## src/rtl/io_cycle_ctrl_if.sv

```systemverilog
// Signal bundle between the CPU-side decoder, io_cycle_ctrl and the peripheral port.
// Board net names are kept so schematics and RTL read the same.
interface io_cycle_ctrl_if #(
    parameter int PORT_W = 16,
    parameter int NUM_CS = 3
);
    logic              _AS;
    logic              R_W;
    logic [NUM_CS-1:0] _CS_REQ;
    logic [31:0]       DATA_IN;
    logic [31:0]       DATA_OUT;
    logic              DATA_OE;
    logic [1:0]        _DSACK;
    logic              _IORDY;
    logic              _IOR;
    logic              _IOW;
    logic [NUM_CS-1:0] _CS_OUT;
    logic [PORT_W-1:0] PD_IN;
    logic [PORT_W-1:0] PD_OUT;
    logic              PD_OE;
    logic              TIMEOUT_ERR;

    modport master (
        output _AS, R_W, _CS_REQ, DATA_IN, _IORDY, PD_IN,
        input  DATA_OUT, DATA_OE, _DSACK, _IOR, _IOW, _CS_OUT, PD_OUT, PD_OE, TIMEOUT_ERR
    );

    modport slave (
        input  _AS, R_W, _CS_REQ, DATA_IN, _IORDY, PD_IN,
        output DATA_OUT, DATA_OE, _DSACK, _IOR, _IOW, _CS_OUT, PD_OUT, PD_OE, TIMEOUT_ERR
    );
endinterface

```

## src/rtl/io_cycle_ctrl.sv

```systemverilog
// Timed 8/16-bit peripheral cycle generator with setup/strobe/hold, IORDY wait,
// timeout and 68030 dynamic-bus-sizing acknowledge. All outputs are registered.
module io_cycle_ctrl #(
    parameter int PORT_W     = 16,
    parameter int NUM_CS     = 3,
    parameter int SETUP_CYC  = 1,
    parameter int STROBE_CYC = 3,
    parameter int HOLD_CYC   = 1,
    parameter int TIMEOUT    = 255
) (
    input logic            SCLK,
    input logic            _RST,
    io_cycle_ctrl_if.slave bus
);
    localparam int MAX_SH  = (SETUP_CYC > HOLD_CYC) ? SETUP_CYC : HOLD_CYC;
    localparam int MAX_SSH = (MAX_SH > STROBE_CYC) ? MAX_SH : STROBE_CYC;
    localparam int MAX_CYC = (MAX_SSH > TIMEOUT) ? MAX_SSH : TIMEOUT;
    localparam int CNT_W   = $clog2(MAX_CYC) + 1;

    localparam logic [CNT_W-1:0] SETUP_LAST   = CNT_W'(SETUP_CYC - 1);
    localparam logic [CNT_W-1:0] STROBE_LAST  = CNT_W'(STROBE_CYC - 1);
    localparam logic [CNT_W-1:0] HOLD_LAST    = CNT_W'(HOLD_CYC - 1);
    localparam logic [CNT_W-1:0] TIMEOUT_LAST = CNT_W'(TIMEOUT - 1);
    localparam logic [1:0]       DSACK_ACT    = (PORT_W == 8) ? 2'b10 : 2'b01;

    typedef enum logic [2:0] {
        IDLE   = 3'd0,
        SETUP  = 3'd1,
        STROBE = 3'd2,
        WAIT   = 3'd3,
        HOLD   = 3'd4,
        ACK    = 3'd5
    } state_e;

    // Byte lanes the 68030 expects for an 8- or 16-bit port: replicate across 32 bits.
    function automatic logic [31:0] widen_pd(input logic [PORT_W-1:0] pd);
        return {(32 / PORT_W){pd}};
    endfunction

    state_e             state_q, state_d;
    logic [CNT_W-1:0]   cnt_q, cnt_d;
    logic               rd_q, rd_d;
    logic [NUM_CS-1:0]  sel_q, sel_d;
    logic               ior_n_q, ior_n_d;
    logic               iow_n_q, iow_n_d;
    logic [NUM_CS-1:0]  cs_out_n_q, cs_out_n_d;
    logic [1:0]         dsack_n_q, dsack_n_d;
    logic [31:0]        data_out_q, data_out_d;
    logic               data_oe_q, data_oe_d;
    logic [PORT_W-1:0]  pd_out_q, pd_out_d;
    logic               pd_oe_q, pd_oe_d;
    logic               timeout_err_q, timeout_err_d;

    logic [NUM_CS-1:0]  req_s, req_low_s;
    logic [PORT_W-1:0]  pd_lat_s;
    logic               capture_s, active_s, strobe_s;

    // Active requests, and the lowest-index one isolated as a one-hot mask.
    always_comb begin
        req_s     = ~bus._CS_REQ;
        req_low_s = req_s & (~req_s + NUM_CS'(1));
    end

    // Next-state, counter and registered-output decode.
    always_comb begin
        state_d       = state_q;
        cnt_d         = cnt_q;
        rd_d          = rd_q;
        sel_d         = sel_q;
        pd_lat_s      = pd_out_q;
        capture_s     = 1'b0;
        timeout_err_d = 1'b0;
        case (state_q)
            IDLE: begin
                if (!bus._AS && (req_s != {NUM_CS{1'b0}})) begin
                    state_d  = SETUP;
                    cnt_d    = {CNT_W{1'b0}};
                    rd_d     = bus.R_W;
                    sel_d    = req_low_s;
                    pd_lat_s = bus.DATA_IN[31 -: PORT_W];
                end else begin
                    state_d = IDLE;
                end
            end
            SETUP: begin
                if (bus._AS) begin
                    state_d = IDLE;
                end else if (cnt_q == SETUP_LAST) begin
                    state_d = STROBE;
                    cnt_d   = {CNT_W{1'b0}};
                end else begin
                    cnt_d = cnt_q + CNT_W'(1);
                end
            end
            STROBE: begin
                if (bus._AS) begin
                    state_d = IDLE;
                end else if (cnt_q == STROBE_LAST) begin
                    state_d   = bus._IORDY ? HOLD : WAIT;
                    cnt_d     = {CNT_W{1'b0}};
                    capture_s = bus._IORDY;
                end else begin
                    cnt_d = cnt_q + CNT_W'(1);
                end
            end
            WAIT: begin
                // Abort wins over timeout so an abandoned cycle never flags an error.
                if (bus._AS) begin
                    state_d = IDLE;
                end else if (bus._IORDY || (cnt_q == TIMEOUT_LAST)) begin
                    state_d       = HOLD;
                    cnt_d         = {CNT_W{1'b0}};
                    capture_s     = 1'b1;
                    timeout_err_d = !bus._IORDY;
                end else begin
                    cnt_d = cnt_q + CNT_W'(1);
                end
            end
            HOLD: begin
                if (bus._AS) begin
                    state_d = IDLE;
                end else if (cnt_q == HOLD_LAST) begin
                    state_d = ACK;
                    cnt_d   = {CNT_W{1'b0}};
                end else begin
                    cnt_d = cnt_q + CNT_W'(1);
                end
            end
            ACK: begin
                if (bus._AS) begin
                    state_d = IDLE;
                end else begin
                    state_d = ACK;
                end
            end
            default: begin
                state_d = IDLE;
            end
        endcase

        if (state_d == IDLE) begin
            cnt_d      = {CNT_W{1'b0}};
            pd_out_d   = {PORT_W{1'b0}};
            data_out_d = {32{1'b0}};
        end else if (capture_s && rd_q) begin
            pd_out_d   = pd_lat_s;
            data_out_d = widen_pd(bus.PD_IN);
        end else begin
            pd_out_d   = pd_lat_s;
            data_out_d = data_out_q;
        end

        active_s   = state_d inside {SETUP, STROBE, WAIT, HOLD};
        strobe_s   = state_d inside {STROBE, WAIT};
        ior_n_d    = !(strobe_s && rd_d);
        iow_n_d    = !(strobe_s && !rd_d);
        cs_out_n_d = active_s ? ~sel_d : {NUM_CS{1'b1}};
        pd_oe_d    = active_s && !rd_d;
        dsack_n_d  = (state_d == ACK) ? DSACK_ACT : 2'b11;
        data_oe_d  = (state_d == ACK) && rd_d;
    end

    // State, counter and output registers with synchronous active-low reset.
    always_ff @(posedge SCLK) begin
        if (!_RST) begin
            state_q       <= IDLE;
            cnt_q         <= {CNT_W{1'b0}};
            rd_q          <= 1'b0;
            sel_q         <= {NUM_CS{1'b0}};
            ior_n_q       <= 1'b1;
            iow_n_q       <= 1'b1;
            cs_out_n_q    <= {NUM_CS{1'b1}};
            dsack_n_q     <= 2'b11;
            data_out_q    <= {32{1'b0}};
            data_oe_q     <= 1'b0;
            pd_out_q      <= {PORT_W{1'b0}};
            pd_oe_q       <= 1'b0;
            timeout_err_q <= 1'b0;
        end else begin
            state_q       <= state_d;
            cnt_q         <= cnt_d;
            rd_q          <= rd_d;
            sel_q         <= sel_d;
            ior_n_q       <= ior_n_d;
            iow_n_q       <= iow_n_d;
            cs_out_n_q    <= cs_out_n_d;
            dsack_n_q     <= dsack_n_d;
            data_out_q    <= data_out_d;
            data_oe_q     <= data_oe_d;
            pd_out_q      <= pd_out_d;
            pd_oe_q       <= pd_oe_d;
            timeout_err_q <= timeout_err_d;
        end
    end

    assign bus._IOR        = ior_n_q;
    assign bus._IOW        = iow_n_q;
    assign bus._CS_OUT     = cs_out_n_q;
    assign bus._DSACK      = dsack_n_q;
    assign bus.DATA_OUT    = data_out_q;
    assign bus.DATA_OE     = data_oe_q;
    assign bus.PD_OUT      = pd_out_q;
    assign bus.PD_OE       = pd_oe_q;
    assign bus.TIMEOUT_ERR = timeout_err_q;
endmodule
```

## src/flat_wrapper.sv

```systemverilog
// flat-port wrapper written by rule: the top's interface ports become plain ports
module io_cycle_ctrl_flat 
#(
    parameter int PORT_W     = 16,
    parameter int NUM_CS     = 3,
    parameter int SETUP_CYC  = 1,
    parameter int STROBE_CYC = 3,
    parameter int HOLD_CYC   = 1,
    parameter int TIMEOUT    = 255
)
  (SCLK, _RST, bus__AS, bus_R_W, bus__CS_REQ, bus_DATA_IN, bus__IORDY, bus_PD_IN, bus_DATA_OUT, bus_DATA_OE, bus__DSACK, bus__IOR, bus__IOW, bus__CS_OUT, bus_PD_OUT, bus_PD_OE, bus_TIMEOUT_ERR);
  io_cycle_ctrl_if #(.PORT_W(PORT_W), .NUM_CS(NUM_CS)) bus_i ();
  input logic SCLK;
  input logic _RST;
  input wire logic [$bits(bus_i._AS)-1:0] bus__AS;
  input wire logic [$bits(bus_i.R_W)-1:0] bus_R_W;
  input wire logic [$bits(bus_i._CS_REQ)-1:0] bus__CS_REQ;
  input wire logic [$bits(bus_i.DATA_IN)-1:0] bus_DATA_IN;
  input wire logic [$bits(bus_i._IORDY)-1:0] bus__IORDY;
  input wire logic [$bits(bus_i.PD_IN)-1:0] bus_PD_IN;
  output wire logic [$bits(bus_i.DATA_OUT)-1:0] bus_DATA_OUT;
  output wire logic [$bits(bus_i.DATA_OE)-1:0] bus_DATA_OE;
  output wire logic [$bits(bus_i._DSACK)-1:0] bus__DSACK;
  output wire logic [$bits(bus_i._IOR)-1:0] bus__IOR;
  output wire logic [$bits(bus_i._IOW)-1:0] bus__IOW;
  output wire logic [$bits(bus_i._CS_OUT)-1:0] bus__CS_OUT;
  output wire logic [$bits(bus_i.PD_OUT)-1:0] bus_PD_OUT;
  output wire logic [$bits(bus_i.PD_OE)-1:0] bus_PD_OE;
  output wire logic [$bits(bus_i.TIMEOUT_ERR)-1:0] bus_TIMEOUT_ERR;
  assign bus_i._AS = bus__AS;
  assign bus_i.R_W = bus_R_W;
  assign bus_i._CS_REQ = bus__CS_REQ;
  assign bus_i.DATA_IN = bus_DATA_IN;
  assign bus_i._IORDY = bus__IORDY;
  assign bus_i.PD_IN = bus_PD_IN;
  assign bus_DATA_OUT = bus_i.DATA_OUT;
  assign bus_DATA_OE = bus_i.DATA_OE;
  assign bus__DSACK = bus_i._DSACK;
  assign bus__IOR = bus_i._IOR;
  assign bus__IOW = bus_i._IOW;
  assign bus__CS_OUT = bus_i._CS_OUT;
  assign bus_PD_OUT = bus_i.PD_OUT;
  assign bus_PD_OE = bus_i.PD_OE;
  assign bus_TIMEOUT_ERR = bus_i.TIMEOUT_ERR;
  io_cycle_ctrl #(.PORT_W(PORT_W), .NUM_CS(NUM_CS), .SETUP_CYC(SETUP_CYC), .STROBE_CYC(STROBE_CYC), .HOLD_CYC(HOLD_CYC), .TIMEOUT(TIMEOUT)) u_core (.SCLK(SCLK), ._RST(_RST), .bus(bus_i));
endmodule
```

## config.mk

```make
export PLATFORM = asap7
export DESIGN_NAME = io_cycle_ctrl_flat
export DESIGN_NICKNAME = d
export VERILOG_FILES = /design/src/rtl/io_cycle_ctrl_if.sv /design/src/rtl/io_cycle_ctrl.sv /design/src/flat_wrapper.sv
export SDC_FILE = /design/constraint.sdc
export NUM_CORES = 1
export LEC_CHECK = 0
export ABC_CLOCK_PERIOD_IN_PS = 360
export BUFFER_PORTS_ARGS = -buffer_cell BUFx2_ASAP7_75t_R
export CORE_MARGIN = 1.2
export CORE_UTILIZATION = 45
export CORNER = TC
export CTS_BUF_LIST = BUFx2_ASAP7_75t_R
export CTS_CLUSTER_SIZE = 30
export DETAILED_ROUTE_END_ITERATION = 10
export MAX_ROUTING_LAYER = M5
export PLACE_DENSITY = 0.77
export SLEW_MARGIN = 20
export SYNTH_ARGS = -nofsm -noshare
export SYNTH_HDL_FRONTEND = slang
export SYNTH_SLANG_ARGS = --single-unit
```

## constraint.sdc

```tcl
# times in ps, capacitances in fF
create_clock -name SCLK -period 360 [get_ports SCLK]
set_input_delay 18 -clock SCLK [delete_from_list [all_inputs] [get_ports SCLK]]
set_output_delay 18 -clock SCLK [all_outputs]
set_load 1 [all_outputs]
```

## asap7_excerpts/config.mk

```make
# Excerpt of asap7/config.mk
# A value set with ?= is a default, which the design's own settings replace.
export DONT_USE_CELLS          = *x1p*_ASAP7* *xp*_ASAP7*
export DONT_USE_CELLS          += SDF* ICG*
export PLACE_DENSITY ?= 0.60
export MIN_ROUTING_LAYER       ?= M2
export MIN_CLK_ROUTING_LAYER   ?= M4
export MAX_ROUTING_LAYER       ?= M7
```

## asap7_excerpts/tech.lef

```lef
# Excerpt of asap7/lef/asap7_tech_1x_201209.lef
LAYER M1
  TYPE ROUTING ;
  DIRECTION VERTICAL ;
  PITCH 0.036 ;
  WIDTH 0.018 ;
END M1
LAYER M2
  TYPE ROUTING ;
  DIRECTION HORIZONTAL ;
  WIDTH 0.018 ;
  PITCH 0.045 0.036 ;
END M2
LAYER M3
  TYPE ROUTING ;
  DIRECTION VERTICAL ;
  PITCH 0.036 ;
  WIDTH 0.018 ;
END M3
LAYER M4
  TYPE ROUTING ;
  DIRECTION HORIZONTAL ;
  PITCH 0.048 ;
  WIDTH 0.024 ;
END M4
LAYER M5
  TYPE ROUTING ;
  DIRECTION VERTICAL ;
  PITCH 0.048 ;
  WIDTH 0.024 ;
END M5
LAYER M6
  TYPE ROUTING ;
  DIRECTION HORIZONTAL ;
  PITCH 0.064 ;
  WIDTH 0.032 ;
END M6
LAYER M7
  TYPE ROUTING ;
  DIRECTION VERTICAL ;
  PITCH 0.064 ;
  WIDTH 0.032 ;
  TYPE ROUTING ;
  DIRECTION VERTICAL ;
END M7
# Excerpt of asap7/lef/asap7sc7p5t_28_R_1x_220121a.lef
SITE asap7sc7p5t
  CLASS CORE ;
  SIZE 0.054 BY 0.270 ;
END asap7sc7p5t
```

## asap7_excerpts/setRC.tcl

```tcl
# Excerpt of asap7/setRC.tcl
# Resistance in kohm and capacitance in fF, per um of wire. Final timing uses extracted values instead.
set_layer_rc -layer M2 -resistance 4.62311E-02 -capacitance 1.84542E-01
set_layer_rc -layer M3 -resistance 3.63251E-02 -capacitance 1.53955E-01
set_layer_rc -layer M4 -resistance 2.03083E-02 -capacitance 1.89434E-01
set_layer_rc -layer M5 -resistance 1.93005E-02 -capacitance 1.71593E-01
set_layer_rc -layer M6 -resistance 1.18619E-02 -capacitance 1.76146E-01
set_layer_rc -layer M7 -resistance 1.25311E-02 -capacitance 1.47030E-01
set_wire_rc -signal -resistance 3.23151E-02 -capacitance 1.73323E-01
set_wire_rc -clock -resistance 5.13971E-02 -capacitance 1.44549E-01
```

## asap7_excerpts/cells.lib

```liberty
/* Excerpt of the cell library that the flow read, with its values unchanged. It holds, for a
   selection of cell families, the type with the most total area after synthesis of run 1. Some
   cells of the worst setup path after layout of run 1 are included. Some of that path's arcs have
   their delay table, with only the index points near the path's slews and loads. Of an arc's
   conditions, only those that set its delay on the path are kept. Units and nominal conditions, the
   same in each file, are given once. Other cells, attributes and tables are omitted. */
/* asap7/lib/NLDM/asap7sc7p5t_AO_RVT_TT_nldm_211120.lib.gz */
library (asap7sc7p5t_AO_RVT_TT_nldm_211120) {
  delay_model : table_lookup;
  capacitive_load_unit (1,ff);
  leakage_power_unit : "1pW";
  time_unit : "1ps";
  voltage_unit : "1V";
  input_threshold_pct_fall : 50;
  input_threshold_pct_rise : 50;
  nom_temperature : 25;
  nom_voltage : 0.7;
  output_threshold_pct_fall : 50;
  output_threshold_pct_rise : 50;
  slew_lower_threshold_pct_fall : 10;
  slew_lower_threshold_pct_rise : 10;
  slew_upper_threshold_pct_fall : 90;
  slew_upper_threshold_pct_rise : 90;
  operating_conditions (PVT_0P7V_25C) {
    process : 1;
    temperature : 25;
    voltage : 0.7;
  }
  lu_table_template (delay_template_7x7_x1) {
    variable_1 : input_net_transition;
    variable_2 : total_output_net_capacitance;
  }
  cell (AO32x1_ASAP7_75t_R) {
    area : 0.11664;
    pin (Y) {
      direction : output;
      function : "(A1 * A2 * A3) + (B1 * B2)";
      max_capacitance : 46.08;
      timing () {
        related_pin : "A2";
        timing_sense : positive_unate;
        timing_type : combinational;
        when : "(A1 * A3 * B1 * !B2)";
        cell_fall (delay_template_7x7_x1) {
          index_1 ("20, 40");
          index_2 ("0.72, 1.44, 2.88");
          values ( \
            "31.847, 35.2684, 40.9667", \
            "36.9044, 40.3343, 46.0531" \
          );
        }
      }
    }
    pin (A1) {
      direction : input;
      capacitance : 0.502399;
    }
    pin (A2) {
      direction : input;
      capacitance : 0.416872;
    }
    pin (A3) {
      direction : input;
      capacitance : 0.465327;
    }
    pin (B1) {
      direction : input;
      capacitance : 0.443051;
    }
    pin (B2) {
      direction : input;
      capacitance : 0.401133;
    }
  }
}
/* asap7/lib/NLDM/asap7sc7p5t_INVBUF_RVT_TT_nldm_220122.lib.gz */
library (asap7sc7p5t_INVBUF_RVT_TT_nldm_211120) {
  lu_table_template (delay_template_7x7_x1) {
    variable_1 : input_net_transition;
    variable_2 : total_output_net_capacitance;
  }
  cell (BUFx6f_ASAP7_75t_R) {
    area : 0.1458;
    pin (Y) {
      direction : output;
      function : "A";
      max_capacitance : 184.32;
      timing () {
        related_pin : "A";
        timing_sense : positive_unate;
        timing_type : combinational;
        cell_fall (delay_template_7x7_x1) {
          index_1 ("10, 20, 40");
          index_2 ("5.76, 11.52, 23.04");
          values ( \
            "19.9362, 23.7036, 30.4251", \
            "23.4789, 27.2467, 33.9522", \
            "29.6023, 33.501, 40.2615" \
          );
        }
      }
    }
    pin (A) {
      direction : input;
      capacitance : 1.20287;
    }
  }
  cell (INVx1_ASAP7_75t_R) {
    area : 0.04374;
    leakage_power () {
      value : 51.1588;
    }
    pin (Y) {
      direction : output;
      function : "!A";
      max_capacitance : 46.08;
    }
    pin (A) {
      direction : input;
      capacitance : 0.619928;
    }
  }
}
/* asap7/lib/NLDM/asap7sc7p5t_OA_RVT_TT_nldm_211120.lib.gz */
library (asap7sc7p5t_OA_RVT_TT_nldm_211120) {
  lu_table_template (delay_template_7x7_x1) {
    variable_1 : input_net_transition;
    variable_2 : total_output_net_capacitance;
  }
  cell (OA211x2_ASAP7_75t_R) {
    area : 0.11664;
    leakage_power () {
      value : 158.446;
    }
    pin (Y) {
      direction : output;
      function : "(A1 * B * C) + (A2 * B * C)";
      max_capacitance : 92.16;
    }
    pin (A1) {
      direction : input;
      capacitance : 0.488092;
    }
    pin (A2) {
      direction : input;
      capacitance : 0.516908;
    }
    pin (B) {
      direction : input;
      capacitance : 0.393812;
    }
    pin (C) {
      direction : input;
      capacitance : 0.404454;
    }
  }
  cell (OA21x2_ASAP7_75t_R) {
    area : 0.10206;
    pin (Y) {
      direction : output;
      function : "(A1 * B) + (A2 * B)";
      max_capacitance : 92.16;
      timing () {
        related_pin : "A1";
        timing_sense : positive_unate;
        timing_type : combinational;
        cell_fall (delay_template_7x7_x1) {
          index_1 ("10, 20");
          index_2 ("1.44, 2.88, 5.76");
          values ( \
            "25.1168, 28.5936, 34.3381", \
            "27.6404, 31.1131, 36.8611" \
          );
        }
      }
    }
    pin (A1) {
      direction : input;
      capacitance : 0.554684;
    }
    pin (A2) {
      direction : input;
      capacitance : 0.584891;
    }
    pin (B) {
      direction : input;
      capacitance : 0.572654;
    }
  }
}
/* asap7/lib/NLDM/asap7sc7p5t_SEQ_RVT_TT_nldm_220123.lib */
library (asap7sc7p5t_SEQ_RVT_TT_nldm_220123) {
  lu_table_template (delay_template_7x7) {
    variable_1 : input_net_transition;
    variable_2 : total_output_net_capacitance;
  }
  cell (DFFHQNx1_ASAP7_75t_R) {
    area : 0.2916;
    leakage_power () {
      value : 229.737;
    }
    pin (QN) {
      direction : output;
      function : "IQN";
      max_capacitance : 46.08;
      timing () {
        related_pin : "CLK";
        timing_sense : non_unate;
        timing_type : rising_edge;
        cell_fall (delay_template_7x7) {
          index_1 ("20, 40");
          index_2 ("0.72, 1.44, 2.88");
          values ( \
            "50.4067, 55.6394, 63.9543", \
            "56.0443, 61.2689, 69.5821" \
          );
        }
      }
    }
    pin (CLK) {
      direction : input;
      capacitance : 0.474736;
    }
    pin (D) {
      direction : input;
      capacitance : 0.558822;
    }
    ff (IQN,IQNN) {
      clocked_on : "CLK";
      next_state : "!D";
    }
  }
}
/* asap7/lib/NLDM/asap7sc7p5t_SIMPLE_RVT_TT_nldm_211120.lib.gz */
library (asap7sc7p5t_SIMPLE_RVT_TT_nldm_211120) {
  lu_table_template (delay_template_7x7_x1) {
    variable_1 : input_net_transition;
    variable_2 : total_output_net_capacitance;
  }
  cell (OR4x2_ASAP7_75t_R) {
    area : 0.11664;
    pin (Y) {
      direction : output;
      function : "(A) + (B) + (C) + (D)";
      max_capacitance : 92.16;
      timing () {
        related_pin : "A";
        timing_sense : positive_unate;
        timing_type : combinational;
        cell_fall (delay_template_7x7_x1) {
          index_1 ("10, 20, 40");
          index_2 ("2.88, 5.76");
          values ( \
            "46.1792, 53.568", \
            "48.3726, 55.7825", \
            "53.9506, 61.3299" \
          );
        }
      }
    }
    pin (A) {
      direction : input;
      capacitance : 0.594252;
    }
    pin (B) {
      direction : input;
      capacitance : 0.551577;
    }
    pin (C) {
      direction : input;
      capacitance : 0.548324;
    }
    pin (D) {
      direction : input;
      capacitance : 0.565738;
    }
  }
}
```

# == Word-level counts from Yosys, hierarchy flattened ==
# Index checks and enable logic that the tools add are counted.
# totals
regBits,74
inputBits,56
out_inout_bits,58
wordCells,93
# op_classes
n_addsub,2
eq_ne,16
n_mux,30
bitwise,7
n_reduce_logical,25
# ops
cell,count
9-bit two-way mux,7
3-bit two-way mux,12
9-bit one-hot mux with 4 select lines,1
3-bit one-hot mux with 6 select lines,1
"3-bit by 2-bit == test with 1-bit output, second input constant",4
"3-bit == test, second input constant",4
"9-bit by 1-bit adder with 9-bit output, second input constant",1
"9-bit by 2-bit == test with 1-bit output, second input constant",1
"9-bit by 8-bit == test with 1-bit output, second input constant",1
9-bit logical NOT,1
3-bit NOT,3
4-bit nonzero test,2
1-bit two-way mux,7
"3-bit by 1-bit == test with 1-bit output, second input constant",2
1-bit logical AND,6
3-bit logical NOT,2
"2-bit != test, second input constant",3
1-bit logical NOT,5
5-bit AND reduction,1
2-bit AND reduction,2
2-bit OR reduction,2
4-bit OR reduction,1
"3-bit by 1-bit adder with 3-bit output, second input constant",1
3-bit bitwise AND,1
other kinds (7),9

# == Depth between registers and ports, before layout ==
# Gate-level depths: netlist of run 1.
# logic_depth
word_depth,9
ltp_mapped,9
depth_no_buf,6

# == Worst setup path before layout of run 1 ==
# No wires, ideal clock.
# synth_path
kind,reg2reg
startpoint,reg u_core.cnt_q[4]
endpoint,reg u_core.cs_out_n_q[0] (netlist: u_core.bus._CS_OUT[0])
setup_ps,21.6
t_arrival_ps,346.8
required_time_ps,338.4
path_slack_ps,-8.4
stages_incl_launch_ff,9
n_path_buf,2
synth_period_minus_slack_ps,368.4
cell_sequence,DFFHQNx1 > OR4x1 > OR5x1 > AO32x1 > OA21x2 > BUFx6f > OR4x2 > BUFx3 > NAND3x1
# synth_via
elab_chain_cells,8
word_cells_on_any_way,19
# synth_lines
item,line_no,source
from (decl),io_cycle_ctrl.sv:41,"logic [CNT_W-1:0] cnt_q, cnt_d;"
from (signal assigned),io_cycle_ctrl.sv:167,cnt_q <= {CNT_W{1'b0}};
from (signal assigned),io_cycle_ctrl.sv:181,cnt_q <= cnt_d;
9-bit by 8-bit == test with 1-bit output,io_cycle_ctrl.sv:110,end else if (bus._IORDY || (cnt_q == TIMEOUT_LAST)) begin
1-bit logical OR,io_cycle_ctrl.sv:110,
3-bit two-way mux,io_cycle_ctrl.sv:110,
3-bit two-way mux,io_cycle_ctrl.sv:108,if (bus._AS) begin
3-bit one-hot mux with 6 select lines (*),io_cycle_ctrl.sv:73,case (state_q)
3-bit by 1-bit == test with 1-bit output (tied with other cells),io_cycle_ctrl.sv:153,"active_s = state_d inside {SETUP, STROBE, WAIT, HOLD};"
4-bit nonzero test (*),io_cycle_ctrl.sv:153,
2-bit AND reduction (no line) (*),--,
to (signal assigned),io_cycle_ctrl.sv:172,cs_out_n_q <= {NUM_CS{1'b1}};
to (signal assigned),io_cycle_ctrl.sv:186,cs_out_n_q <= cs_out_n_d;
to (decl),io_cycle_ctrl.sv:46,"logic [NUM_CS-1:0] cs_out_n_q, cs_out_n_d;"
# Every way passes the cells marked *; elsewhere a longest branch is shown, timed or not.
# A chain may end at the register's enable or synchronous reset.

# == Worst setup path in the final report of run 1 ==
# layout_path
startpoint,reg u_core.cnt_q[7]
endpoint,reg u_core.pd_out_q[1] (netlist: u_core.bus.PD_OUT[1])
# layout_via
elab_chain_cells,7
word_cells_on_any_way,15
# layout_lines
item,line_no,source
9-bit by 8-bit == test with 1-bit output,io_cycle_ctrl.sv:110,
1-bit logical OR,io_cycle_ctrl.sv:110,
3-bit two-way mux,io_cycle_ctrl.sv:110,
3-bit two-way mux,io_cycle_ctrl.sv:108,
3-bit one-hot mux with 6 select lines (*),io_cycle_ctrl.sv:73,
3-bit logical NOT (*),io_cycle_ctrl.sv:141,if (state_d == IDLE) begin
2-bit OR reduction (no line) (*),--,
to (signal assigned),io_cycle_ctrl.sv:176,pd_out_q <= {PORT_W{1'b0}};
to (signal assigned),io_cycle_ctrl.sv:190,pd_out_q <= pd_out_d;
to (decl),io_cycle_ctrl.sv:50,"logic [PORT_W-1:0] pd_out_q, pd_out_d;"
# Marks and branches as above.

# == Use of the excerpt's cells after synthesis of run 1 ==
# synth_cells_by_type
cell,count,total_area_um2
DFFHQNx1,57,16.621
OA211x2,33,3.849
INVx1,55,2.406
AO32x1,5,0.583
BUFx6f,4,0.583
OA21x2,5,0.510
OR4x2,1,0.117
other types (23),144,13.720
all cells,304,38.389

# == Slew, load and delay along the final worst setup path of run 1 ==
# With extracted wires. A load is pins plus wire; the timer also models wire resistance, so a delay can differ from the table's value at that load.
# layout_path_start
kind,reg2reg
launch_clk_at_ps,62.0
# layout_path_arcs
cell,arc,edge_in_out,input_wire_delay_ps,in_slew_ps,fanout,load_fF,arc_delay_ps
DFFHQNx1,CLK -> QN,rise -> fall,0.0,33.1,3,2.49,65.3
OR4x1,A -> Y,fall -> fall,0.2,32.9,2,1.37,42.2
OR5x1,D -> Y,fall -> fall,0.1,18.8,3,2.00,54.9
AO32x1,A2 -> Y,fall -> fall,0.2,27.0,2,1.56,37.5
OA21x2,A1 -> Y,fall -> fall,0.1,17.6,2,1.41,26.9
OR4x2,A -> Y,fall -> fall,0.1,11.2,3,3.44,47.8
BUFx6f,A -> Y,fall -> fall,0.2,24.9,20,13.82,28.7
OA211x2,B -> Y,fall -> fall,3.2,24.5,1,0.71,39.8
# layout_capture
t_arrival_ps,409.1
required_time_ps,418.2
path_slack_ps,9.1

==> results of run 1 <==
-- kinds of logic after synthesis --
| group | after synthesis | synth area share |
|---|---|---|
| AOI/OAI and AO/OA | 56 | 0.177 |
| xor gates and xnor gates | 5 | 0.0209 |
| buffers and inverters | 87 | 0.131 |
| DFF | 57 | 0.433 |
| other | 1 | 0.00114 |
| and+or+nand+nor | 98 | 0.237 |
-- final cells by class --
type	count	share of cell area
Clock buffer	9	0.0129
Clock inverter	7	0.0112
Sequential cell	57	0.328
Tie cell	1	0.000863
Timing Repair Buffer	157	0.233
Tap cell	66	0.0380
Multi-Input combinational cell	159	0.329
Inverter	55	0.0475
-- worst max-delay path, cell delays in order, from the launching register on --
cell and delay [ps]:
DFFHQNx1_ASAP7_75t_R 65, OR4x1_ASAP7_75t_R 42, OR5x1_ASAP7_75t_R 55, AO32x1_ASAP7_75t_R 37, OA21x2_ASAP7_75t_R 27, OR4x2_ASAP7_75t_R 48, BUFx6f_ASAP7_75t_R 29, OA211x2_ASAP7_75t_R 40
-- power by group --
| part | switching, mW | internal [mW] | leakage [nW] |
|---|---|---|---|
| Clock | 0.0774 | 0.0336 | 1.25 |
| Sequential | 0.00264 | 0.195 | 12.5 |
| Combinational | 0.0290 | 0.0348 | 35.9 |
-- cells in the final DEF (no fill, tap or decap), types with 2 or more instances in the layout --
cell	count
OR3x1_ASAP7_75t_R	10
AOI21x1_ASAP7_75t_R	3
OR4x1_ASAP7_75t_R	4
OAI21x1_ASAP7_75t_R	3
AND4x1_ASAP7_75t_R	4
XOR2x2_ASAP7_75t_R	3
AND2x2_ASAP7_75t_R	8
AO21x1_ASAP7_75t_R	2
BUFx2_ASAP7_75t_R	154
XNOR2x2_ASAP7_75t_R	2
DFFHQNx1_ASAP7_75t_R	57
OR2x2_ASAP7_75t_R	22
OA211x2_ASAP7_75t_R	33
AOI211x1_ASAP7_75t_R	2
BUFx3_ASAP7_75t_R	9
AND3x1_ASAP7_75t_R	16
NAND3x1_ASAP7_75t_R	4
INVx2_ASAP7_75t_R	3
OR5x1_ASAP7_75t_R	2
AO32x1_ASAP7_75t_R	5
NAND2x1_ASAP7_75t_R	25
BUFx6f_ASAP7_75t_R	3
OA21x2_ASAP7_75t_R	5
INVx5_ASAP7_75t_R	3
INVx1_ASAP7_75t_R	55
-- flip-flops by register name, indices dropped and copies added (netlist names) --
register                flops
u_core.bus.DATA_OE          1
u_core.bus.DATA_OUT        16
u_core.bus.PD_OE            1
u_core.bus.PD_OUT          16
u_core.bus.TIMEOUT_ERR      1
u_core.bus._CS_OUT          3
u_core.bus._DSACK           1
u_core.bus._IOR             1
u_core.bus._IOW             1
u_core.cnt_q                9
u_core.rd_q                 1
u_core.sel_q                3
u_core.state_q              3
-- metal layers --
metal  vias up  global-route usage  share of wire  routed length (um)
M1        1259                   -              -                   -
M2        1563               0.151           0.39                 314
M3         167               0.144           0.47                 380
M4          67              0.0229          0.072                  58
M5           0              0.0373          0.068                  55
M6           0                   -              0                   0
M7           -                   -              0                   0
-- repair_timing --
action                                  in CTS  in global routing
setup buffers                                1                  0
hold endpoints to repair                    27                  6
endpoints found under the setup margin       8                  0
hold buffers                                43                  6
-- metrics by stage --
step	utilization	setup WS [ps]	instances	instance area (um^2)	hold slack, ps
after global placement	0.560	9.35	445	45.8	45.3
after floorplan	-	-3.08	304	38.4	16.5
after detailed placement	0.560	6.73	445	45.8	45.6
final	0.620	9.14	511	50.7	5.71
after global routing	0.620	2.19	511	50.7	0.142
after CTS	0.614	11.8	505	50.3	0.198
-- worst max path at each step --
| stage | cells after the start | endpoint | from |
|---|---|---|---|
| 2_1_floorplan | 8 | u_core.bus.DATA_OUT[20]$_SDFFE_PP0P_ | u_core.cnt_q[4]$_SDFFE_PP0P_ |
| 5_1_grt | 7 | u_core.bus.PD_OUT[1]$_SDFFE_PP0P_ | u_core.cnt_q[7]$_SDFFE_PP0P_ |
| 4_1_cts | 7 | u_core.bus.PD_OUT[1]$_SDFFE_PP0P_ | u_core.cnt_q[7]$_SDFFE_PP0P_ |
| 3_3_place_gp | 7 | u_core.bus.PD_OUT[13]$_SDFFE_PP0P_ | u_core.cnt_q[4]$_SDFFE_PP0P_ |
| 6_report | 7 | u_core.bus.PD_OUT[1]$_SDFFE_PP0P_ | u_core.cnt_q[7]$_SDFFE_PP0P_ |
| 3_5_place_dp | 7 | u_core.bus.PD_OUT[12]$_SDFFE_PP0P_ | u_core.cnt_q[4]$_SDFFE_PP0P_ |
==> flow_summary.yaml, run 1 <==
global_route:
  globalRouteTotalUtil: 0.0945
  grt_remaining_overflow: 0
  first_pass_grt_wire_length_um: 1290
  grt_pass1_vias: 2918
  grt_start_max_net_pins: 33
finish:
  drive_above_1_share: 0.562
  area_growth_pct: 32.1
  ff_latch_area_um2: 16.6
  multi_input_comb_area_um2: 16.7
  layout.filler_cells: 405
  nets_finish: 496
  antenna-diode-count: 0
floorplan:
  fp.dieArea_um2: 135
  die_span_in_x_um: 11.6
  floorplan.io_pins: 114
  std_cell_rows: 33
  initial_core_utilization: 0.469
  std_cell_core_area_um2: 81.8
  die_height_um: 11.6
route:
  drt.antenna.violating_nets: 0
  dr.first_iter.drc_count: 49
  num_vias: 3056
  route.detailed.drc: 0
  drt-vias-per-instance: 5.98
  post_drt_wl_per_cell_um: 1.58
  finalWirelength_um: 809
  drt_pass1_iterations: 3
synth:
  postSynthAreaPerCell_um2: 0.126
  cell_area_synth_um2: 38.4
  mappedNetlistNets: 360
  postSynthCellCount: 304
  synth_area_leader_cell: "DFFHQNx1_ASAP7_75t_R"
  post_synth_num_cell_types: 30
  ys_seq_area_frac: 0.433
  area_share_of_the_largest_cell_type_after_synthesis: 0.433
  synth.top_cells.by_area: "DFFHQNx1_ASAP7_75t_R (43%), OA211x2_ASAP7_75t_R (10%), INVx1_ASAP7_75t_R (6.3%), NAND2x1_ASAP7_75t_R (5.7%), BUFx2_ASAP7_75t_R (5.1%)"
  synth_common_cells: "DFFHQNx1_ASAP7_75t_R (57), INVx1_ASAP7_75t_R (55), OA211x2_ASAP7_75t_R (33), BUFx2_ASAP7_75t_R (27), NAND2x1_ASAP7_75t_R (25)"
  asyncSetResetFlopFracSynth: 0
  flip_flop_and_latch_count_after_synthesis: 57
  synth-main-ff-cell: "DFFHQNx1_ASAP7_75t_R"
  synthMostInstantiatedCell: "DFFHQNx1_ASAP7_75t_R"
  ys_warn_count: 1
clock_network:
  htree_levels: 3
  clock_pin_slew_worst_setup_and_hold_paths_ps: 35
  clock_buffer_depth: 2
  worst_skew_pair.late_latency_ps: 64
  cts_made_buffers: 9
  cells_resized_by_post_cts_repair: 0
  tritoncts: "done"
  ctsRootBufferMaster: "BUFx2_ASAP7_75t_R"
  cts_sinks: 57
critical_path:
  cp.required_ps: 418
  crit_path_max_fanout: 20
  worstReg2RegStart: "u_core.cnt_q[7]$_SDFFE_PP0P_"
  start_kind: "flop"
  r2r_end: "u_core.bus.PD_OUT[1]$_SDFFE_PP0P_"
  cp-end-kind: "flop"
  rrSetupSlack_ps: 9
  setup.worst_path.class: "flop to flop"
  crit_arrival_ps: 409
  worstRegToRegCells: 7
hold_path:
  timing.hold.worst_path_depth: 3
  min_to: "u_core.bus.PD_OUT[6]$_SDFFE_PP0P_"
  min_path_type: "input pin to flop"
  hp-start: "bus_DATA_IN[22]"
placed_design:
  place.detailed.hpwl_um: 583
  gpl.final_weighted_congestion: 0.580
  io_buffer_count: 96
power_and_ir_drop:
  cell_area_power_density_mw_per_mm2: 7350
  design_power_total_uw: 373
  ir_drop_mv: 2.07
  power_leakage_nw: 49.7
sta:
  timing.max_slew.rel_slack: 0.748
  timing_worst_slew_pin_value_ps: 80.7
  hold_violations: 0
  final_max_slew_viol_count: 0
  layout_worst_path_cycle_share: 0.975
  finalSetupViolations: 0
  tns_ps: 0
  max_freq_mhz: 2850
  rsz0062_at_grt: "no"
  skew_ps: 6.86
  finalCriticalPeriod_ps: 351
run_status:
  outcome: "complete, no violations"
run:
  timing.max_cap.violations: 0
Power figures use the tool's default switching activity.
==> run 2: changes to the inputs <==
- CELL_PAD_IN_SITES_DETAIL_PLACEMENT: not set -> 1
- CELL_PAD_IN_SITES_GLOBAL_PLACEMENT: not set -> 1
- CORE_UTILIZATION: 45 -> 35
- PLACE_DENSITY: 0.77 -> not set
- PLACE_DENSITY_LB_ADDON: not set -> 0.1
==> run 2 against run 1 <==
Compared with the run above:
- clock-buffer cell count did not move
- clock skew decreased by 0.81 ps
- clock power decreased by 6%
- final area fell by 0.23%
- worst hold slack improved by 1.8 ps
- first-iteration DRC count is 53% higher
- utilization fell by 15 points
- critical path type unchanged
- critical endpoint is now u_core.bus.PD_OUT[13]$_SDFFE_PP0P_
- highest routed layer unchanged
==> flow_summary.yaml, run 2 (synthesized netlist as in run 1, its figures left out) <==
power_and_ir_drop:
  cell_area_power_density_mw_per_mm2: 7220
  share_comb_of_total_power: 0.174
  p_clk_frac: 0.283
  power_leakage_nw: 49.4
  net-switching-power_uw: 104
  power_report.internal_total_uw: 261
  ir_drop_mv: 2.16
  power_switching_share: 0.286
  power.share.sequential: 0.543
finish:
  ff_latch_area_um2: 16.6
  layout.cell_area.non_filler_um2: 50.6
  area_growth_pct: 31.8
  mostFrequentLayoutCells: "BUFx2_ASAP7_75t_R (149), DFFHQNx1_ASAP7_75t_R (57), INVx1_ASAP7_75t_R (55)"
  antenna-diode-count: 0
  nets_finish: 491
  final_common_cell: "BUFx2_ASAP7_75t_R"
  drive_above_1_share: 0.557
  multi_input_comb_area_um2: 16.7
  layout.filler_cells: 779
sta:
  max_freq_mhz: 2840
  timing.final.ws_setup_ps: 7.56
  layout_worst_path_cycle_share: 0.979
  hold_violations: 0
  finalSetupViolations: 0
  finalCriticalPeriod_ps: 352
  timing.max_slew.rel_slack: 0.789
  skew_ps: 6.04
  rsz0062_at_grt: "no"
  final_max_slew_viol_count: 0
  timing_worst_slew_pin_value_ps: 67.5
floorplan:
  std_cell_rows: 38
  initial_core_utilization: 0.359
  floorplan.io_pins: 114
  std_cell_core_area_um2: 107
  fp.dieArea_um2: 166
  die_span_in_x_um: 12.9
  die_height_um: 12.9
global_route:
  globalRouteTotalUtil: 0.0861
  grt_start_max_net_pins: 33
  grt_pass1_vias: 3042
  grt_remaining_overflow: 0
  first_pass_grt_wire_length_um: 1400
critical_path:
  worstRegToRegCells: 7
  cp-end-kind: "flop"
  crit_arrival_ps: 410
  worstReg2RegStart: "u_core.cnt_q[7]$_SDFFE_PP0P_"
  crit_path_start: "u_core.cnt_q[7]$_SDFFE_PP0P_"
  start_kind: "flop"
  cp.required_ps: 418
  setup.worst_path.class: "flop to flop"
  crit_path_max_fanout: 10
run_status:
  outcome: "complete, no violations"
clock_network:
  clock_buffer_depth: 2
  tritoncts: "done"
  cts_sinks: 57
  worst_skew_pair.late_latency_ps: 62
  ctsRootBufferMaster: "BUFx2_ASAP7_75t_R"
  htree_levels: 3
  clock_pin_slew_worst_setup_and_hold_paths_ps: 33
  cts_made_buffers: 9
route:
  drt.antenna.violating_nets: 0
  m3WireLength_um: 382
  post_drt_wl_per_cell_um: 1.72
  route.detailed.drc: 0
  drt-vias-per-instance: 5.83
  dr.first_iter.drc_count: 75
  m4RoutedLength_um: 59
  routedLengthm2_um: 386
  finalWirelength_um: 885
  num_vias: 3008
  drt_pass1_iterations: 4
hold_path:
  hp-start: "bus_DATA_IN[26]"
  timing.hold.worst_path_depth: 3
  min_path_type: "input pin to flop"
run:
  timing.max_cap.violations: 0
placed_design:
  io_buffer_count: 96
  dp_slack_ps: 15.3
  place.detailed.hpwl_um: 651
  gpl.final_weighted_congestion: 0.550
  placed_area_um2: 46.1
-- run 2: cell count changes in the layout (fill, tap and decap cells not counted) --
cell	previous run	this run
BUFx12f_ASAP7_75t_R	0	1
BUFx2_ASAP7_75t_R	154	149
BUFx3_ASAP7_75t_R	9	10
BUFx6f_ASAP7_75t_R	3	1
INVx2_ASAP7_75t_R	3	4
INVx3_ASAP7_75t_R	0	2
INVx5_ASAP7_75t_R	3	0
-- run 2: path summary, 6_finish.rpt --
kind | to | slack, ps
max | u_core.bus.PD_OUT[13]$_SDFFE_PP0P_ | 8
min | u_core.bus.PD_OUT[10]$_SDFFE_PP0P_ | 8
max reg2reg | u_core.bus.PD_OUT[13]$_SDFFE_PP0P_ | 8
min reg2reg | u_core.bus._CS_OUT[1]$_SDFF_PN1_ | 61
-- run 2: power by group through the flow --
| stage | clock [mW] | sequential, mW | combinational (mW) |
|---|---|---|---|
| after floorplan | 0 | 0.206 | 0.0396 |
| after global routing | 0.113 | 0.198 | 0.0674 |
| final | 0.104 | 0.198 | 0.0636 |
| after detailed placement | 0 | 0.207 | 0.0554 |
| after CTS | 0.107 | 0.198 | 0.0630 |
| after global placement | 0 | 0.206 | 0.0551 |
-- run 2: timing repair --
action                                 in CTS  in global routing
hold buffers                               43                  1
setup buffers                               0                  0
endpoints found under the hold margin      26                  4
setup endpoints to repair                   0                  8
resized for setup                           0                  1
-- run 2: area by class of cell --
type / instances / share of cell area
Multi-Input combinational cell: 159 / 0.330
Sequential cell: 57 / 0.329
Timing Repair Buffer: 152 / 0.227
Inverter: 55 / 0.0476
Tap cell: 76 / 0.0438
Clock buffer: 9 / 0.0130
Clock inverter: 7 / 0.00922
Tie cell: 1 / 0.000865
-- run 2: worst max-delay path: stages, from the launching register on --
cell	delay, ps
DFFHQNx1_ASAP7_75t_R	64
OR4x1_ASAP7_75t_R	42
OR5x1_ASAP7_75t_R	57
AO32x1_ASAP7_75t_R	37
OA21x2_ASAP7_75t_R	27
OR4x2_ASAP7_75t_R	49
BUFx3_ASAP7_75t_R	31
OA211x2_ASAP7_75t_R	40
-- run 2: layer usage --
| layer | share of wire | global-route usage | vias up |
|---|---|---|---|
| M1 | - | - | 1249 |
| M2 | 0.44 | 0.149 | 1547 |
| M3 | 0.43 | 0.124 | 146 |
| M4 | 0.067 | 0.0236 | 66 |
| M5 | 0.063 | 0.0270 | 0 |
| M6 | 0 | - | 0 |
| M7 | 0 | - | - |
-- run 2: through the flow --
stage	hold slack, ps	power, mW	TNS, ps	util	std cells
after floorplan	16.5	0.245	-61.0	-	304
after global placement	45.5	0.262	0	0.431	456
after detailed placement	45.2	0.262	0	0.431	456
after CTS	0.277	0.368	0	0.471	515
after global routing	0.423	0.379	0	0.473	516
final	7.54	0.365	0	0.473	516
==> run 3: changes to the inputs <==
- SETUP_SLACK_MARGIN: not set -> 20.0
==> run 3 against run 2 <==
Compared with the run above:
- wire length fell by 1.2%
- global-route usage down 0.39 points
- worst setup slack worse by 0.51 ps
- sequential power hardly changed
- clock-buffer cell count increased by 3
- worst hold slack got worse by 1.6 ps
- final area grew 1.1%
- via count rose by 1.4%
- clock skew is 0.49 ps higher
- critical endpoint is now u_core.bus.PD_OUT[0]$_SDFFE_PP0P_
- largest cell class unchanged
- highest routed layer unchanged
==> flow_summary.yaml, run 3 (synthesized netlist as in run 1, its figures left out) <==
run_status:
  outcome: "complete, no violations"
power_and_ir_drop:
  power_switching_share: 0.272
  power_leakage_nw: 50.7
  cell_area_power_density_mw_per_mm2: 7160
  p_clk_frac: 0.283
  ir_drop_mv: 2.38
  power.share.sequential: 0.540
  design_power_total_uw: 366
  net-switching-power_uw: 99.5
  power_report.internal_total_uw: 267
  share_comb_of_total_power: 0.177
placed_design:
  io_buffer_count: 96
  placed_area_um2: 46.4
  numPlacedInstances: 457
  dp_slack_ps: 12.7
  gpl.final_weighted_congestion: 0.541
  place.detailed.hpwl_um: 637
critical_path:
  slowest_delay_ps: 59
  cp-end-kind: "flop"
  rrSetupSlack_ps: 7
  worstPathCellList: "OR4x1 > OR5x1 > AO32x1 > OA21x2 > OR4x2 > BUFx6f > OA211x2"
  crit_arrival_ps: 409
  setup.worst_path.class: "flop to flop"
  critical-path-slowest-cell: "DFFHQNx1_ASAP7_75t_R"
  cp.required_ps: 416
  crit_path_max_fanout: 20
  start_kind: "flop"
sta:
  skew_ps: 6.53
  finalCriticalPeriod_ps: 353
  timing.final.ws_setup_ps: 7.04
  timing_worst_slew_pin_value_ps: 63.9
  tns_ps: 0
  layout_worst_path_cycle_share: 0.980
  max_freq_mhz: 2830
  final_max_slew_viol_count: 0
  finalSetupViolations: 0
  holdWs_ps: 5.91
  rsz0062_at_grt: "yes"
  hold_violations: 0
  timing.max_slew.rel_slack: 0.800
floorplan:
  die_span_in_x_um: 12.9
  die_height_um: 12.9
  floorplan.io_pins: 114
  std_cell_core_area_um2: 107
  initial_core_utilization: 0.359
  std_cell_rows: 38
  fp.dieArea_um2: 166
clock_network:
  cts_sinks: 57
  worst_skew_pair.late_latency_ps: 61
  cts_made_buffers: 9
  clock_buffer_depth: 2
  clock_pin_slew_worst_setup_and_hold_paths_ps: 31
  ctsRootBufferMaster: "BUFx2_ASAP7_75t_R"
  tritoncts: "done"
  htree_levels: 3
route:
  drt_pass1_iterations: 3
  dr.first_iter.drc_count: 93
  drt-vias-per-instance: 5.89
  num_vias: 3050
  finalWirelength_um: 874
  post_drt_wl_per_cell_um: 1.69
  drt.antenna.violating_nets: 0
  route.detailed.drc: 0
finish:
  ff_latch_area_um2: 16.6
  final_util: 0.478
  multi_input_comb_area_um2: 16.8
  stdcell_count: 518
  mostFrequentLayoutCells: "BUFx2_ASAP7_75t_R (150), DFFHQNx1_ASAP7_75t_R (57), INVx1_ASAP7_75t_R (55)"
  nets_finish: 493
  antenna-diode-count: 0
  area_growth_pct: 33.2
  layout.cell_area.non_filler_um2: 51.1
  final_common_cell: "BUFx2_ASAP7_75t_R"
  drive_above_1_share: 0.566
  layout.filler_cells: 790
global_route:
  globalRouteTotalUtil: 0.0822
  first_pass_grt_wire_length_um: 1340
  grt_start_max_net_pins: 33
  grt_remaining_overflow: 0
  grt_pass1_vias: 2870
hold_path:
  min_path_type: "input pin to flop"
run:
  timing.max_cap.violations: 0
## run 3: critical path: cells and delay by family (launching register included)
kind                   cells  cell delay (ps)
buffers and inverters      1               28
AO/OA/AOI/OAI              3              105
flip-flops                 1               59
AND/OR/NAND/NOR            3              150
## run 3: routing by layer
metal / wire (um) / global-route usage
M2: 384 / 0.146
M3: 367 / 0.111
M4: 58 / 0.0169
M5: 63 / 0.0382
M6: 0 / -
M7: 0 / -
## run 3: layout make-up
type / count / area share
inverter: 55 / 0.0471
clock buffer: 12 / 0.0171
sequential: 57 / 0.325
tie: 1 / 0.000856
multi-input combinational: 159 / 0.329
tap: 76 / 0.0434
timing repair buffer: 154 / 0.232
clock inverter: 4 / 0.00485
## run 3: worst paths after layout
check / from / end / depth (start not counted)
worst min register to register: u_core.sel_q[1]$_SDFF_PN0_ / u_core.bus._CS_OUT[1]$_SDFF_PN1_ / 2
worst max-delay path: u_core.cnt_q[6]$_SDFFE_PP0P_ / u_core.bus.PD_OUT[0]$_SDFFE_PP0P_ / 7
worst max register to register: u_core.cnt_q[6]$_SDFFE_PP0P_ / u_core.bus.PD_OUT[0]$_SDFFE_PP0P_ / 7
worst min-delay path: bus_PD_IN[11] / u_core.bus.DATA_OUT[27]$_SDFFE_PP0P_ / 3
## run 3: what timing repair did
action	in CTS	in global routing
pin swaps	1	12
endpoints found under the setup margin	33	38
endpoints found under the hold margin	26	7
cloned	0	0
hold buffers	35	7
setup buffers	1	2
resized for setup	1	3
## run 3: power by group through the flow
stage | combinational [mW] | sequential, mW | clock [mW]
6_report | 0.0648 | 0.198 | 0.103
5_1_grt | 0.0689 | 0.198 | 0.114
4_1_cts | 0.0635 | 0.198 | 0.106
3_5_place_dp | 0.0562 | 0.206 | 0
3_3_place_gp | 0.0560 | 0.206 | 0
2_1_floorplan | 0.0396 | 0.206 | 0
